[src/rtl/xor_sweep_pkg.sv]
// Shared types and constants for the XOR target sweeper.
// Optional locate mode is built when XOR_SWEEP_LOCATE_EN is defined.
package xor_sweep_pkg;

   localparam int PAT_W        = 5;
   localparam int NUM_PATTERNS = 32;

   localparam logic [PAT_W-1:0] LAST_PAT = PAT_W'(NUM_PATTERNS - 1);

   typedef enum logic [1:0] {
      ST_IDLE,
      ST_SETTLE,
      ST_DWELL,
      ST_LOCATE
   } sweep_state_e;

   function automatic logic parity(input logic [PAT_W-1:0] a);
      return ^a;
   endfunction

endpackage

[src/rtl/sync_2ff.sv]
// Two-flop synchronizer for the asynchronous target output.
// Both stages reset to 0.
module sync_2ff (
   input  logic clk,
   input  logic resetn,
   input  logic d,
   output logic q
);

   logic meta;

   always_ff @(posedge clk or negedge resetn) begin
      if (!resetn) begin
         meta <= 1'b0;
         q    <= 1'b0;
      end else begin
         meta <= d;
         q    <= meta;
      end
   end

endmodule

[src/rtl/xor_target_sweeper.sv]
// Steps the XOR target through all input patterns and checks parity.
// Define XOR_SWEEP_LOCATE_EN to build the free-running locate mode.
module xor_target_sweeper
   import xor_sweep_pkg::*;
#(
   parameter int SETTLE_CYCLES = 8,
   parameter int DWELL_CYCLES  = 1024,
   parameter int CNT_W         = 16
) (
   input  logic             clk,
   input  logic             resetn,
   input  logic             start,
   input  logic             stop,
   input  logic             loop,
   input  logic             mode,
   input  logic             q,
   output logic [PAT_W-1:0] a_out,
   output logic             osc_en,
   output logic             busy,
   output logic             done,
   output logic             fault_valid,
   input  logic             fault_ready,
   output logic [PAT_W-1:0] fault_pattern,
   output logic [CNT_W-1:0] fault_cycle,
   output logic [CNT_W-1:0] fault_count,
   output logic             overflow
);

   localparam int PH_MAX =
      (SETTLE_CYCLES > DWELL_CYCLES) ? SETTLE_CYCLES : DWELL_CYCLES;
   localparam int PH_W = $clog2(PH_MAX + 1);

   localparam logic [PH_W-1:0] SETTLE_LAST = PH_W'(SETTLE_CYCLES - 1);
   localparam logic [PH_W-1:0] DWELL_LAST  = PH_W'(DWELL_CYCLES - 1);

   sweep_state_e     state_q;
   sweep_state_e     state_d;
   logic [PH_W-1:0]  phase_q;
   logic [PH_W-1:0]  phase_d;
   logic [PAT_W-1:0] pat_q;
   logic [PAT_W-1:0] pat_d;
   logic             done_d;

   logic q_sync;
   logic go_sweep;
   logic go_locate;
   logic settle_end;
   logic dwell_end;
   logic last_pat;
   logic mismatch;
   logic rec_clear;
   logic rec_load;
   logic rec_drop;
   logic rec_accept;
   logic cnt_full;

   sync_2ff u_sync (
      .clk    (clk),
      .resetn (resetn),
      .d      (q),
      .q      (q_sync)
   );

`ifdef XOR_SWEEP_LOCATE_EN
   assign go_locate = start & mode;
`else
   logic mode_unused;
   assign mode_unused = mode;
   assign go_locate   = 1'b0;
`endif

   assign go_sweep   = start & ~go_locate;
   assign settle_end = (phase_q == SETTLE_LAST);
   assign dwell_end  = (phase_q == DWELL_LAST);
   assign last_pat   = (pat_q == LAST_PAT);

   always_comb begin
      state_d = state_q;
      phase_d = phase_q;
      pat_d   = pat_q;
      done_d  = 1'b0;
      unique case (state_q)
         ST_IDLE: begin
            pat_d   = '0;
            phase_d = '0;
            if (go_locate) begin
               state_d = ST_LOCATE;
            end else if (go_sweep) begin
               state_d = ST_SETTLE;
            end
         end
         ST_SETTLE: begin
            if (settle_end) begin
               phase_d = '0;
               state_d = ST_DWELL;
            end else begin
               phase_d = phase_q + 1'b1;
            end
         end
         ST_DWELL: begin
            if (dwell_end) begin
               phase_d = '0;
               pat_d   = pat_q + 1'b1;
               state_d = ST_SETTLE;
               if (last_pat) begin
                  done_d = 1'b1;
                  if (!loop) state_d = ST_IDLE;
               end
            end else begin
               phase_d = phase_q + 1'b1;
            end
         end
         ST_LOCATE: begin
            pat_d   = '0;
            phase_d = '0;
         end
         default: begin
            state_d = ST_IDLE;
         end
      endcase
      // stop overrides everything, including a same-cycle start
      if (stop) begin
         state_d = ST_IDLE;
         phase_d = '0;
         pat_d   = '0;
         done_d  = 1'b0;
      end
   end

   always_ff @(posedge clk or negedge resetn) begin
      if (!resetn) begin
         state_q <= ST_IDLE;
         phase_q <= '0;
         pat_q   <= '0;
         done    <= 1'b0;
      end else begin
         state_q <= state_d;
         phase_q <= phase_d;
         pat_q   <= pat_d;
         done    <= done_d;
      end
   end

   assign mismatch = (state_q == ST_DWELL) & (q_sync != parity(pat_q));

   assign rec_clear  = (state_q == ST_IDLE) & go_sweep & ~stop;
   assign rec_load   = mismatch & (~fault_valid | fault_ready);
   assign rec_drop   = mismatch & fault_valid & ~fault_ready;
   assign rec_accept = ~mismatch & fault_valid & fault_ready & ~rec_clear;
   assign cnt_full   = &fault_count;

   always_ff @(posedge clk or negedge resetn) begin
      if (!resetn) begin
         fault_valid   <= 1'b0;
         fault_pattern <= '0;
         fault_cycle   <= '0;
         overflow      <= 1'b0;
      end else begin
         unique case (1'b1)
            rec_clear: begin
               fault_valid <= 1'b0;
               overflow    <= 1'b0;
            end
            rec_load: begin
               fault_valid   <= 1'b1;
               fault_pattern <= pat_q;
               fault_cycle   <= CNT_W'(phase_q);
            end
            rec_drop: begin
               overflow <= 1'b1;
            end
            rec_accept: begin
               fault_valid <= 1'b0;
            end
            default: begin
            end
         endcase
      end
   end

   always_ff @(posedge clk or negedge resetn) begin
      if (!resetn) begin
         fault_count <= '0;
      end else if (rec_clear) begin
         fault_count <= '0;
      end else if (mismatch && !cnt_full) begin
         fault_count <= fault_count + 1'b1;
      end
   end

   assign a_out = pat_q;
   assign busy  = (state_q != ST_IDLE);

`ifdef XOR_SWEEP_LOCATE_EN
   assign osc_en = (state_q == ST_LOCATE);
`else
   assign osc_en = 1'b0;
`endif

endmodule

[config.mk]
export PLATFORM = asap7
export DESIGN_NAME = xor_target_sweeper
export DESIGN_NICKNAME = d
export VERILOG_FILES = /design/src/rtl/xor_sweep_pkg.sv /design/src/rtl/sync_2ff.sv /design/src/rtl/xor_target_sweeper.sv
export SDC_FILE = /design/constraint.sdc
export NUM_CORES = 1
export LEC_CHECK = 0
export BUFFER_PORTS_ARGS = -buffer_cell BUFx2_ASAP7_75t_R
export CAP_MARGIN = 25
export CORE_ASPECT_RATIO = 0.7
export CORE_MARGIN = 1.5
export CORE_UTILIZATION = 40
export CORNER = BC
export CTS_CLUSTER_SIZE = 10
export DETAILED_ROUTE_END_ITERATION = 12
export SETUP_SLACK_MARGIN = 10.0
export SLEW_MARGIN = 20
export SYNTH_ARGS = -nofsm -noshare
export SYNTH_HDL_FRONTEND = slang
export SYNTH_SLANG_ARGS = --single-unit
[constraint.sdc]
# times in ps, capacitances in fF
create_clock -name clk -period 330 [get_ports clk]
set_input_delay 49.5 -clock clk [delete_from_list [all_inputs] [get_ports clk]]
set_output_delay 49.5 -clock clk [all_outputs]
set_load 5 [all_outputs]
[asap7_excerpts/config.mk]
# From asap7/config.mk (excerpt)
# The design's config.mk overrides what is set with ?=.
export DONT_USE_CELLS          = *x1p*_ASAP7* *xp*_ASAP7*
export DONT_USE_CELLS          += SDF* ICG*
export PLACE_DENSITY ?= 0.60
export MIN_ROUTING_LAYER       ?= M2
export MIN_CLK_ROUTING_LAYER   ?= M4
export MAX_ROUTING_LAYER       ?= M7
[asap7_excerpts/tech.lef]
# From asap7/lef/asap7_tech_1x_201209.lef (excerpt)
LAYER M2
  TYPE ROUTING ;
  DIRECTION HORIZONTAL ;
  WIDTH 0.018 ;
  PITCH 0.045 0.036 ;
END M2
LAYER M3
  TYPE ROUTING ;
  DIRECTION VERTICAL ;
  PITCH 0.036 ;
  WIDTH 0.018 ;
END M3
LAYER M4
  TYPE ROUTING ;
  DIRECTION HORIZONTAL ;
  PITCH 0.048 ;
  WIDTH 0.024 ;
END M4
LAYER M5
  TYPE ROUTING ;
  DIRECTION VERTICAL ;
  PITCH 0.048 ;
  WIDTH 0.024 ;
END M5
LAYER M6
  TYPE ROUTING ;
  DIRECTION HORIZONTAL ;
  PITCH 0.064 ;
  WIDTH 0.032 ;
END M6
LAYER M7
  TYPE ROUTING ;
  DIRECTION VERTICAL ;
  PITCH 0.064 ;
  WIDTH 0.032 ;
  TYPE ROUTING ;
  DIRECTION VERTICAL ;
END M7
# From asap7/lef/asap7sc7p5t_28_R_1x_220121a.lef (excerpt)
SITE asap7sc7p5t
  CLASS CORE ;
  SIZE 0.054 BY 0.270 ;
END asap7sc7p5t
[asap7_excerpts/setRC.tcl]
# From asap7/setRC.tcl (excerpt)
# Resistance in kohm and capacitance in fF, per um of wire. Final timing uses extracted values instead.
set_layer_rc -layer M2 -resistance 4.62311E-02 -capacitance 1.84542E-01
set_layer_rc -layer M3 -resistance 3.63251E-02 -capacitance 1.53955E-01
set_layer_rc -layer M4 -resistance 2.03083E-02 -capacitance 1.89434E-01
set_layer_rc -layer M5 -resistance 1.93005E-02 -capacitance 1.71593E-01
set_layer_rc -layer M6 -resistance 1.18619E-02 -capacitance 1.76146E-01
set_layer_rc -layer M7 -resistance 1.25311E-02 -capacitance 1.47030E-01
set_wire_rc -signal -resistance 3.23151E-02 -capacitance 1.73323E-01
set_wire_rc -clock -resistance 5.13971E-02 -capacitance 1.44549E-01
[asap7_excerpts/cells.lib]
/* Parts of the Liberty data used for synthesis and timing (excerpt, values as in the source). It
   holds, for a selection of cell families, the type with the most instances after synthesis (run
   1). It also covers part of the worst setup path after layout (run 1). Delay tables are given for
   some arcs of that path, cut to the rows and columns near its slews and loads. Of an arc's
   conditions, only those that set its delay on the path are kept. All files have the units and
   conditions of the first. Everything else is left out. */
/* asap7/lib/NLDM/asap7sc7p5t_AO_RVT_FF_nldm_211120.lib.gz */
library (asap7sc7p5t_AO_RVT_FF_nldm_211120) {
  delay_model : table_lookup;
  capacitive_load_unit (1,ff);
  leakage_power_unit : "1pW";
  time_unit : "1ps";
  voltage_unit : "1V";
  nom_temperature : 0;
  nom_voltage : 0.77;
  operating_conditions (PVT_0P77V_0C) {
    process : 1;
    temperature : 0;
    voltage : 0.77;
  }
  lu_table_template (delay_template_7x7_x1) {
    variable_1 : input_net_transition;
    variable_2 : total_output_net_capacitance;
  }
  cell (AO21x1_ASAP7_75t_R) {
    area : 0.08748;
    pin (Y) {
      direction : output;
      function : "(A1 * A2) + (B)";
      timing () {
        related_pin : "B";
        timing_sense : positive_unate;
        timing_type : combinational;
        when : "(!A1 * A2)";
        cell_rise (delay_template_7x7_x1) {
          index_1 ("5, 10");
          index_2 ("0.72, 1.44");
          values ( \
            "10.343, 12.4777", \
            "11.8318, 13.9384" \
          );
        }
      }
    }
    pin (A1) {
      direction : input;
      capacitance : 0.620008;
    }
    pin (A2) {
      direction : input;
      capacitance : 0.634173;
    }
    pin (B) {
      direction : input;
      capacitance : 0.634463;
    }
  }
}
/* asap7/lib/NLDM/asap7sc7p5t_INVBUF_RVT_FF_nldm_220122.lib.gz */
library (asap7sc7p5t_INVBUF_RVT_FF_nldm_211120) {
  lu_table_template (delay_template_7x7_x1) {
    variable_1 : input_net_transition;
    variable_2 : total_output_net_capacitance;
  }
  cell (BUFx3_ASAP7_75t_R) {
    area : 0.08748;
    pin (Y) {
      direction : output;
      function : "A";
      timing () {
        related_pin : "A";
        timing_sense : positive_unate;
        timing_type : combinational;
        cell_rise (delay_template_7x7_x1) {
          index_1 ("20, 40, 80");
          index_2 ("5.76, 11.52, 23.04");
          values ( \
            "20.3944, 25.6585, 35.9459", \
            "24.0605, 29.4169, 39.6587", \
            "28.8689, 34.2457, 44.549" \
          );
        }
      }
    }
    pin (A) {
      direction : input;
      capacitance : 0.693513;
    }
  }
  cell (INVx1_ASAP7_75t_R) {
    area : 0.04374;
    leakage_power () {
      value : 32.6162;
    }
    pin (Y) {
      direction : output;
      function : "!A";
    }
    pin (A) {
      direction : input;
      capacitance : 0.683716;
    }
  }
}
/* asap7/lib/NLDM/asap7sc7p5t_SIMPLE_RVT_FF_nldm_211120.lib.gz */
library (asap7sc7p5t_SIMPLE_RVT_FF_nldm_250407) {
  lu_table_template (delay_template_7x7) {
    variable_1 : input_net_transition;
    variable_2 : total_output_net_capacitance;
  }
  cell (NAND2x1_ASAP7_75t_R) {
    area : 0.08748;
    cell_leakage_power : 73.0228;
    leakage_power () {
      value : 73.0228;
    }
    pin (Y) {
      direction : output;
      function : "(!A) + (!B)";
    }
    pin (A) {
      direction : input;
      capacitance : 1.07898;
    }
    pin (B) {
      direction : input;
      capacitance : 1.08055;
    }
  }
  cell (NAND3x1_ASAP7_75t_R) {
    area : 0.16038;
    pin (Y) {
      direction : output;
      function : "(!A) + (!B) + (!C)";
      timing () {
        related_pin : "C";
        timing_sense : negative_unate;
        timing_type : combinational;
        cell_rise (delay_template_7x7) {
          index_1 ("20, 40");
          index_2 ("0.72, 1.44");
          values ( \
            "15.8824, 17.9823", \
            "21.3146, 23.981" \
          );
        }
      }
    }
    pin (A) {
      direction : input;
      capacitance : 1.42068;
    }
    pin (B) {
      direction : input;
      capacitance : 1.38196;
    }
    pin (C) {
      direction : input;
      capacitance : 1.33341;
    }
  }
  cell (OR5x1_ASAP7_75t_R) {
    area : 0.11664;
    pin (Y) {
      direction : output;
      function : "(A) + (B) + (C) + (D) + (E)";
      timing () {
        related_pin : "E";
        timing_sense : positive_unate;
        timing_type : combinational;
        cell_fall (delay_template_7x7) {
          index_1 ("40, 80");
          index_2 ("2.88, 5.76, 11.52");
          values ( \
            "44.5211, 53.0345, 67.7755", \
            "47.7857, 56.4203, 71.3412" \
          );
        }
      }
    }
    pin (A) {
      direction : input;
      capacitance : 0.56734;
    }
    pin (B) {
      direction : input;
      capacitance : 0.522478;
    }
    pin (C) {
      direction : input;
      capacitance : 0.520474;
    }
    pin (D) {
      direction : input;
      capacitance : 0.52088;
    }
    pin (E) {
      direction : input;
      capacitance : 0.561649;
    }
  }
}
/* asap7/lib/NLDM/asap7sc7p5t_SEQ_RVT_FF_nldm_220123.lib */
library (asap7sc7p5t_SEQ_RVT_FF_nldm_220123) {
  cell (DFFASRHQNx1_ASAP7_75t_R) {
    area : 0.37908;
    leakage_power () {
      value : 190.671;
    }
    pin (QN) {
      direction : output;
      function : "IQN";
    }
    pin (CLK) {
      direction : input;
      capacitance : 0.503152;
    }
    pin (D) {
      direction : input;
      capacitance : 0.623429;
    }
    pin (RESETN) {
      direction : input;
      capacitance : 0.802909;
    }
    pin (SETN) {
      direction : input;
      capacitance : 1.16446;
    }
    ff (IQN,IQNN) {
      clear : "!SETN";
      clocked_on : "CLK";
      next_state : "!D";
      preset : "!RESETN";
    }
  }
}
==> Cells and area after synthesis (run 1), for the excerpt's cell types <==
{ "synth_cell_usage": {"columns": ["cell", "n", "area_um2"], "rows": [
  ["DFFASRHQNx1", 55, 20.849],
  ["INVx1", 52, 2.274],
  ["NAND2x1", 27, 2.362],
  ["AO21x1", 16, 1.400],
  ["OR5x1", 4, 0.467],
  ["BUFx3", 2, 0.175],
  ["NAND3x1", 1, 0.160],
  ["types not in the excerpt (25)", 149, 15.513],
  ["all cells", 306, 43.201]
]} }

==> Cell delays on the worst setup path of the routed design (run 1) <==
Loads are pin plus wire capacitance. Wire resistance can move a delay away from a plain table lookup.
{ "layout_path_start": {"kind": "register to register", "launch_clk_at_ps": 44.0} }
{ "layout_arcs": {"columns": ["cell", "pins", "edge_in_out", "input_wire_delay_ps", "input_transition_ps", "fanout", "load_cap_fF", "arc_delay_ps"], "rows": [
  ["DFFASRHQNx1", "CLK->QN", "rise->fall", 0.0, 21.2, 4, 3.91, 54.6],
  ["OR4x2", "C->Y", "fall->fall", 0.5, 33.2, 2, 1.90, 37.0],
  ["OR3x1", "C->Y", "fall->fall", 0.1, 13.4, 8, 7.10, 38.0],
  ["OR5x1", "E->Y", "fall->fall", 0.4, 41.4, 3, 3.25, 45.5],
  ["NAND3x1", "C->Y", "fall->rise", 0.6, 25.5, 2, 1.41, 19.5],
  ["BUFx3", "A->Y", "rise->rise", 0.0, 21.2, 11, 9.58, 23.1],
  ["AND3x1", "B->Y", "rise->rise", 1.7, 24.5, 1, 0.69, 20.1],
  ["AO21x1", "B->Y", "rise->rise", 0.0, 9.1, 1, 0.68, 11.4]
]} }
{ "layout_capture": {"t_arrival_ps": 296.6, "required_time_ps": 363.6, "path_slack_ps": 67.0} }

==> metrics.yaml, run 1 <==
status:
  status: "finished clean"
synth:
  ys_seq_area_frac: 0.4826
  syn_inst: 306
  yosys_warnings: 1
  synth-adder-area-share: 0
  syn_avg_cell_area_um2: 0.1412
  synth-compound-area-share: 0.1606
  ys_seq_elements: 55
  yosys.cell_types.count: 32
  syn_area_um2: 43.20
  synth_xor_xnor_area_share: 0.03341
  ys_top_cells_by_area: "DFFASRHQNx1 48%, NAND2x1 5.5%, OA21x2 5.4%"
  yosys.area.top_type: "DFFASRHQNx1"
  synthSimpleGateAreaFrac: 0.2275
  synth_top_area_share: 0.4826
  synth_comb_area_leader: "simple AND/OR/NAND/NOR gates"
pwr:
  powerDensity_mw_per_mm2: 15920
  vdd_drop_max_mv: 3.111
  leakage_nw: 24.44
cts:
  clk_latency_ps: 45
  clkTransAtPathRegs_ps: 21
  postCtsSetupBuffers: 0
  cts_tree: "done"
  cts_sinks: 55
  cts_buffer_depth: 2
  htree_num_levels: 2
  cts_buffers: 5
  cts_hold_buffers: 0
  root_buffer: "BUFx4"
  cts_resized: 0
floorplanning:
  core_area_um2: 103.5
  dieArea_um2: 180.3
  fp.dieW_um: 15.42
  ioPinCount: 55
  start_util: 0.4174
  die-height_um: 11.70
  rows: 31
sta:
  drv_slew: 0
  period_minus_slack_ps: 263.0
  hold_viol: 0
  fin_worst_skew_ps: 3.584
  fin_ws_ps: 67.00
  rsz0062_at_grt: "false"
  fmax_ghz: 3.802
  worst_pin_slew_ps: 190.4
  setup_tns_ps: 0
  max_slew_margin: 0.4051
  finalCritPeriodShare: 0.7970
  finalSetupViolCount: 0
setup_path:
  critical_path.top_delay_family: "simple AND/OR/NAND/NOR gates"
  path_max_fanout: 11
  worst-endpoint-required_ps: 364
  path_class: "flip-flop to flip-flop"
  path_cells: "OR4x2, OR3x1, OR5x1, NAND3x1, BUFx3, AND3x1, AO21x1"
  critPathSlowestCell: "DFFASRHQNx1"
  cpPeakStageDelay_ps: 55
  worstPathArrival_ps: 297
  critPathCaptureType: "flip-flop"
  startpoint_type: "flip-flop"
  crit_buf_inv: 1
grt:
  track_usage: 0.05496
  grt_max_degree: 56
  grt_pass1_wl_um: 1280
  grt_pass1_vias: 2551
  grt-ovfl-total: 0
place:
  place_ws_ps: 71.09
  gp_congestion: 0.5449
  hpwl_um: 617.7
  port_buffers: 47
routing:
  wirelength_m2_um: 377
  drtIter0Drc: 61
  ant_nets: 0
  firstDrtPassIters: 3
  num_vias: 2929
  wl_um: 826
  dr_wl_m3_um: 357
  top_layer_used: "M5"
  viasPerCell: 6.272
  drc_errors: 0
  dr_wl_m4_um: 62
  wl_per_cell_um: 1.769
layout:
  antenna_cells: 0
  multiInputGateArea_um2: 18.21
  nets: 412
  synthToLayoutAreaGrowth_pct: 16.84
  fill_cells: 583
  drive_gt1_frac: 0.3086
  seqCellArea_um2: 20.85
worst_hold_path:
  hold_path.class: "input pin to flip-flop"
job:
  max_cap_viol_count: 0
-- registers in the layout, summed over array words and instances (netlist names) --
| signal | cells |
|---|---|
| fault_pattern | 5 |
| u_sync.meta | 1 |
| fault_cycle | 11 |
| fault_valid | 1 |
| done | 1 |
| state_q | 2 |
| a_out | 5 |
| overflow | 1 |
| phase_q | 11 |
| fault_count | 16 |
| u_sync.q | 1 |
-- final timing paths --
check	from	slack, ps	cells past startpoint	to
max	fault_count[6]$_DFFE_PN0P_	67	7	fault_count[14]$_DFFE_PN0P_
min	q	4	1	u_sync.meta$_DFF_PN0_
max reg2reg	fault_count[6]$_DFFE_PN0P_	67	7	fault_count[14]$_DFFE_PN0P_
min reg2reg	u_sync.meta$_DFF_PN0_	28	1	u_sync.q$_DFF_PN0_
max in group asynchronous	resetn	255	1	fault_pattern[1]$_DFFE_PN0P_
min in group asynchronous	resetn	33	1	fault_cycle[3]$_DFFE_PN0P_
-- report_power, final --
| part | switching [W] | leakage [nW] | internal [W] | total [W] |
|---|---|---|---|---|
| clock network | 0.0000778 | 0.696 | 0.0000648 | 0.000143 |
| registers | 0.0000344 | 5.84 | 0.000259 | 0.000293 |
| logic | 0.000223 | 17.9 | 0.000145 | 0.000368 |
| total | 0.000335 | 24.4 | 0.000469 | 0.000803 |
-- cells by family (layout without fill, tap and decap cells) --
| group | count (synthesis) | after routing |
|---|---|---|
| and+or+nand+nor | 105 | 105 |
| xor gates and xnor gates | 9 | 9 |
| DFF | 55 | 55 |
| other | 2 | 61 |
| buffers and inverters | 71 | 111 |
| AOI/OAI and AO/OA | 64 | 64 |
-- cells in the mapped netlist --
| library cell | count |
|---|---|
| AND3x2 | 1 |
| INVx1 | 52 |
| AOI21x1 | 6 |
| OAI21x1 | 5 |
| AND4x1 | 7 |
| OR2x2 | 6 |
| DFFASRHQNx1 | 55 |
| OR3x2 | 1 |
| BUFx6f | 5 |
| OA211x2 | 7 |
| AOI211x1 | 3 |
| BUFx3 | 2 |
| NAND3x1 | 1 |
| TIEHIx1 | 1 |
| TIELOx1 | 1 |
| OR4x2 | 2 |
| OA31x2 | 1 |
| OR4x1 | 4 |
| NAND2x1 | 27 |
| AND5x1 | 1 |
| XNOR2x2 | 6 |
| XOR2x2 | 3 |
| AO21x1 | 16 |
| AND3x1 | 12 |
| OR3x4 | 4 |
| BUFx2 | 12 |
| NOR2x1 | 14 |
| AND2x2 | 12 |
| OA21x2 | 23 |
| AO32x1 | 3 |
| OR5x1 | 4 |
| OR3x1 | 9 |
-- layout by cell type, fill, tap and decap left out, types with 7 or more instances in the layout --
cell         netlist  layout
AND4x1             7       7
OA21x2            23      23
DFFASRHQNx1       55      55
NAND2x1           27      27
AND3x1            12      12
BUFx2             12      49
NOR2x1            14      14
OR3x1              9       9
INVx1             52      52
OA211x2            7       7
AO21x1            16      16
AND2x2            12      12
TIEHIx1            1      55
-- per-stage QoR --
step	utilization	hold WS [ps]	power [W]	instances	area, um2
floorplan	-	30.83	0.0005948	365	45.78
CTS	0.4877	2.310	0.0008080	467	50.48
global placement	0.4791	31.02	0.0006668	459	49.59
global route	0.4877	1.229	0.0008301	467	50.48
detailed placement	0.4791	31.28	0.0006687	459	49.59
finish	0.4877	3.669	0.0008034	467	50.48
-- metal layers --
metal,GRT usage,up-vias
M7,0,-
M6,0,0
M5,0.01423,0
M4,0.01988,41
M3,0.09393,138
M2,0.1420,1621
M1,-,1129
-- worst register-to-register path: stages, from the launching register on --
cell	delay (ps)
DFFASRHQNx1	55
OR4x2	38
OR3x1	38
OR5x1	46
NAND3x1	20
BUFx3	23
AND3x1	22
AO21x1	11
-- final cells by class --
type / count / area share
clock buffers: 8 / 0.01762
inverters: 52 / 0.04506
multi-input cells: 178 / 0.3608
flip-flops and latches: 55 / 0.4131
well taps: 62 / 0.03582
tie cells: 61 / 0.05286
repair buffers: 51 / 0.07481
Power figures use the tool's default switching activity.
==> run 2, diff against run 1 <==
- clock period: 330 -> 251 ps (I/O delays scaled with it)
==> metrics.yaml, run 2 (same netlist as run 1, synthesis figures left out) <==
grt:
  grt_max_degree: 32
  track_usage: 0.05844
  grt_pass1_vias: 2794
  grt-ovfl-total: 0
  grt_pass1_wl_um: 1376
cts:
  cts_buffers: 5
  cts_tree: "done"
  clkTransAtPathRegs_ps: 24
  cts_buffer_depth: 2
  clk_latency_ps: 46
  cts_sinks: 55
  cts_resized: 0
  root_buffer: "BUFx4"
  postCtsSetupBuffers: 0
  cts_hold_buffers: 1
  htree_num_levels: 2
routing:
  wl_um: 866
  ant_nets: 0
  drc_errors: 0
  num_vias: 3032
  viasPerCell: 6.226
  wl_per_cell_um: 1.778
  firstDrtPassIters: 3
  drtIter0Drc: 97
layout:
  largest_reg_flops: 16
  synthToLayoutAreaGrowth_pct: 22.04
  mostFrequentLayoutCells: "55 x DFFASRHQNx1, 55 x TIEHIx1, 52 x INVx1"
  fill_cells: 542
  largestRegisters: "fault_count x16, fault_cycle x11, phase_q x11"
  drive_gt1_frac: 0.3412
  nets: 432
  final_core_util: 0.5094
  regMostFlops: "fault_count"
  fin_area_um2: 52.72
  antenna_cells: 0
floorplanning:
  dieArea_um2: 180.3
  start_util: 0.4174
  ioPinCount: 55
  core_area_um2: 103.5
  fp.dieW_um: 15.42
  die-height_um: 11.70
  rows: 31
place:
  placed_area_um2: 51.34
  hpwl_um: 673.9
  gp_congestion: 0.5458
  port_buffers: 47
sta:
  fmax_ghz: 4.299
  drv_slew: 0
  period_minus_slack_ps: 232.6
  setup_tns_ps: 0
  hold_viol: 0
  finalSetupViolCount: 0
  worst_pin_slew_ps: 107.6
  rsz0062_at_grt: "false"
  fin_worst_skew_ps: 4.025
  finalCritPeriodShare: 0.9268
  max_slew_margin: 0.6637
job:
  max_cap_viol_count: 0
status:
  status: "finished clean"
pwr:
  vdd_drop_max_mv: 4.298
  leakage_nw: 27.54
  powerDensity_mw_per_mm2: 20790
setup_path:
  path_class: "flip-flop to flip-flop"
  critPathCaptureType: "flip-flop"
  path_max_fanout: 9
  worst-endpoint-required_ps: 293
  startpoint_type: "flip-flop"
  worstPathArrival_ps: 275
worst_hold_path:
  hold_path.class: "input pin to async pin"
## run 2: cell count changes in the layout (fill, tap and decap cells not counted)
cell,change
AND2x2,-1
BUFx3,+16
BUFx8,+1
CKINVDCx5p33,+1
AND2x4,+1
BUFx6f,+2
## run 2: routing by layer
metal	up-vias	track usage	wire (um)	share of wire
M7	-	0	0	0
M6	0	0	0	0
M5	0	0.01400	24	0.028
M4	33	0.02116	74	0.085
M3	156	0.1043	373	0.43
M2	1674	0.1467	393	0.45
M1	1169	-	-	-
## run 2: cell type report
class | count | area [um2] | area share
inverter | 52 | 2.274 | 0.04314
tie | 61 | 2.668 | 0.05061
clock inverter | 1 | 0.3208 | 0.006084
timing repair buffer | 71 | 5.613 | 0.1065
clock buffer | 7 | 0.9185 | 0.01742
sequential | 55 | 20.85 | 0.3955
multi-input combinational | 178 | 18.27 | 0.3465
tap | 62 | 1.808 | 0.03429
## run 2: path summary, 6_finish.rpt
check                                      startpoint                          end  slack (ps)  cells after the start
setup / recovery           fault_count[0]$_DFFE_PN0P_  fault_count[11]$_DFFE_PN0P_          18                      7
hold / removal                                 resetn   fault_cycle[2]$_DFFE_PN0P_           6                      1
setup reg to reg           fault_count[0]$_DFFE_PN0P_  fault_count[11]$_DFFE_PN0P_          18                      7
hold reg to reg                 u_sync.meta$_DFF_PN0_           u_sync.q$_DFF_PN0_          32                      1
max in group asynchronous                      resetn         a_out[1]$_DFFE_PN0P_         182                      2
min in group clk                          fault_ready      fault_valid$_DFFE_PN0P_          12                      3
## run 2: metrics by stage
| step | worst slack, ps | std cells | total power, W | hold WS [ps] |
|---|---|---|---|---|
| finish | 18.36 | 487 | 0.001096 | 5.539 |
| CTS | 19.60 | 486 | 0.001105 | 0.3951 |
| global route | 11.78 | 487 | 0.001137 | 7.810 |
| global placement | 22.52 | 477 | 0.0008954 | 31.19 |
| floorplan | 7.064 | 365 | 0.0007853 | 20.75 |
| detailed placement | 22.74 | 477 | 0.0008986 | 31.23 |
## run 2: worst max-delay path: stages, from the launching register on
cell,delay (ps)
DFFASRHQNx1,51
OR4x1,34
OR3x1,24
OR5x1,37
NAND3x1,24
BUFx3,24
OAI21x1,7
OA211x2,26
## run 2: power by group
group / internal [W] / switching, W / leakage [nW]
sequential: 0.000340 / 0.0000369 / 5.84
combinational: 0.000206 / 0.000305 / 20.8
clock: 0.0000971 / 0.000111 / 0.855
==> run 3, diff against run 2 <==
- CORE_UTILIZATION: 40 -> 57
- PLACE_DENSITY_LB_ADDON: not set -> 0.25
==> metrics.yaml, run 3 (same netlist as run 1, synthesis figures left out) <==
status:
  status: "finished clean"
sta:
  max_slew_margin: 0.3517
  finalSetupViolCount: 0
  rsz0062_at_grt: "false"
  worst_pin_slew_ps: 207.5
  hold_viol: 0
  drv_slew: 0
  finalCritPeriodShare: 0.9514
  setup_tns_ps: 0
  fmax_ghz: 4.188
  fin_worst_skew_ps: 7.422
  period_minus_slack_ps: 238.8
setup_path:
  path_class: "flip-flop to flip-flop"
  startpoint_type: "flip-flop"
  path_max_fanout: 33
  critPathCaptureType: "flip-flop"
  ff2ff_setup_slack_ps: 12
  worstPathArrival_ps: 270
  worst-endpoint-required_ps: 283
floorplanning:
  start_util: 0.5936
  dieArea_um2: 137.8
  ioPinCount: 55
  fp.dieW_um: 13.41
  rows: 26
  core_area_um2: 72.78
  die-height_um: 10.28
cts:
  cts_sinks: 55
  cts_buffer_depth: 2
  clkTransAtPathRegs_ps: 41
  cts_tree: "done"
  clk_latency_ps: 46
  postCtsSetupBuffers: 0
  root_buffer: "BUFx2"
  htree_num_levels: 2
  cts_buffers: 5
layout:
  largest_reg_flops: 16
  multiInputGateArea_um2: 18.33
  regMostFlops: "fault_count"
  drive_gt1_frac: 0.3373
  seqCellArea_um2: 20.85
  nets: 428
  antenna_cells: 0
  fin_area_um2: 51.58
  fill_cells: 417
  mostFrequentLayoutCells: "55 x DFFASRHQNx1, 55 x TIEHIx1, 55 x BUFx2"
  largestRegisters: "fault_count x16, fault_cycle x11, phase_q x11"
  synthToLayoutAreaGrowth_pct: 19.40
routing:
  viasPerCell: 6.584
  num_vias: 3114
  firstDrtPassIters: 4
  drc_errors: 0
  wl_um: 808
  drtIter0Drc: 134
  wl_per_cell_um: 1.708
  ant_nets: 0
place:
  gp_congestion: 0.5277
  hpwl_um: 622.2
  placed_area_um2: 50.64
  port_buffers: 47
grt:
  grt-ovfl-total: 0
  track_usage: 0.07213
  grt_pass1_wl_um: 1338
  grt_pass1_vias: 2814
  grt_max_degree: 56
job:
  max_cap_viol_count: 0
pwr:
  vdd_drop_max_mv: 8.046
  leakage_nw: 26.89
  powerDensity_mw_per_mm2: 20070
  finalPower_w: 0.001035
worst_hold_path:
  hold_path.class: "input pin to flip-flop"
-- run 3: changes by cell type in the layout (fill, tap and decap cells not counted), sizes merged --
cell     change
BUF          -5
CKINVDC      -1
INV          +2
-- run 3: where the power goes --
part           internal, W  switching [W]
combinational     0.000203       0.000303
clock            0.0000392       0.000110
sequential        0.000340      0.0000393
total             0.000583       0.000452
-- run 3: final timing paths --
| path | from | endpoint | depth (start not counted) |
|---|---|---|---|
| max in group asynchronous | resetn | fault_count[2]$_DFFE_PN0P_ | 1 |
| worst min-delay path | fault_ready | fault_valid$_DFFE_PN0P_ | 3 |
| min in group asynchronous | resetn | fault_count[10]$_DFFE_PN0P_ | 1 |
| worst max-delay path | a_out[1]$_DFFE_PN0P_ | fault_cycle[4]$_DFFE_PN0P_ | 7 |
| worst min register to register | u_sync.meta$_DFF_PN0_ | u_sync.q$_DFF_PN0_ | 1 |
| worst max register to register | a_out[1]$_DFFE_PN0P_ | fault_cycle[4]$_DFFE_PN0P_ | 7 |
-- run 3: final cells by class --
cell class / instances / share of cell area
tie cells: 61 / 0.05172
flip-flops and latches: 55 / 0.4042
inverters: 52 / 0.04409
repair buffers: 67 / 0.1032
well taps: 52 / 0.02940
clock buffers: 6 / 0.008479
clock inverters: 2 / 0.003674
multi-input cells: 178 / 0.3553
-- run 3: critical path: stages (launching register included) --
cell and delay, ps:
DFFASRHQNx1 51, XNOR2x2 29, XNOR2x2 21, XNOR2x2 31, OA211x2 32, BUFx12f 18
NAND2x1 13, OA21x2 17
-- run 3: repair_timing --
item,CTS,global route
resized for setup,0,3
hold buffers,1,1
endpoints found under the setup margin,0,5
hold endpoints to repair,1,1
-- run 3: through the flow --
step,hold slack [ps],setup slack (ps),utilization,cells
floorplan,20.75,7.064,-,365
finish,10.77,12.20,0.7087,473
detailed placement,31.57,21.87,0.6957,463
global placement,30.96,23.18,0.6957,463
global route,8.393,10.35,0.7087,473
CTS,0.3169,14.78,0.7053,472
-- run 3: metal layers --
layer | track usage | vias to the layer above | wire, um
M1 | - | 1161 | -
M2 | 0.1827 | 1681 | 323
M3 | 0.1316 | 238 | 364
M4 | 0.02294 | 34 | 97
M5 | 0.01639 | 0 | 23
M6 | 0 | 0 | 0
M7 | 0 | - | 0
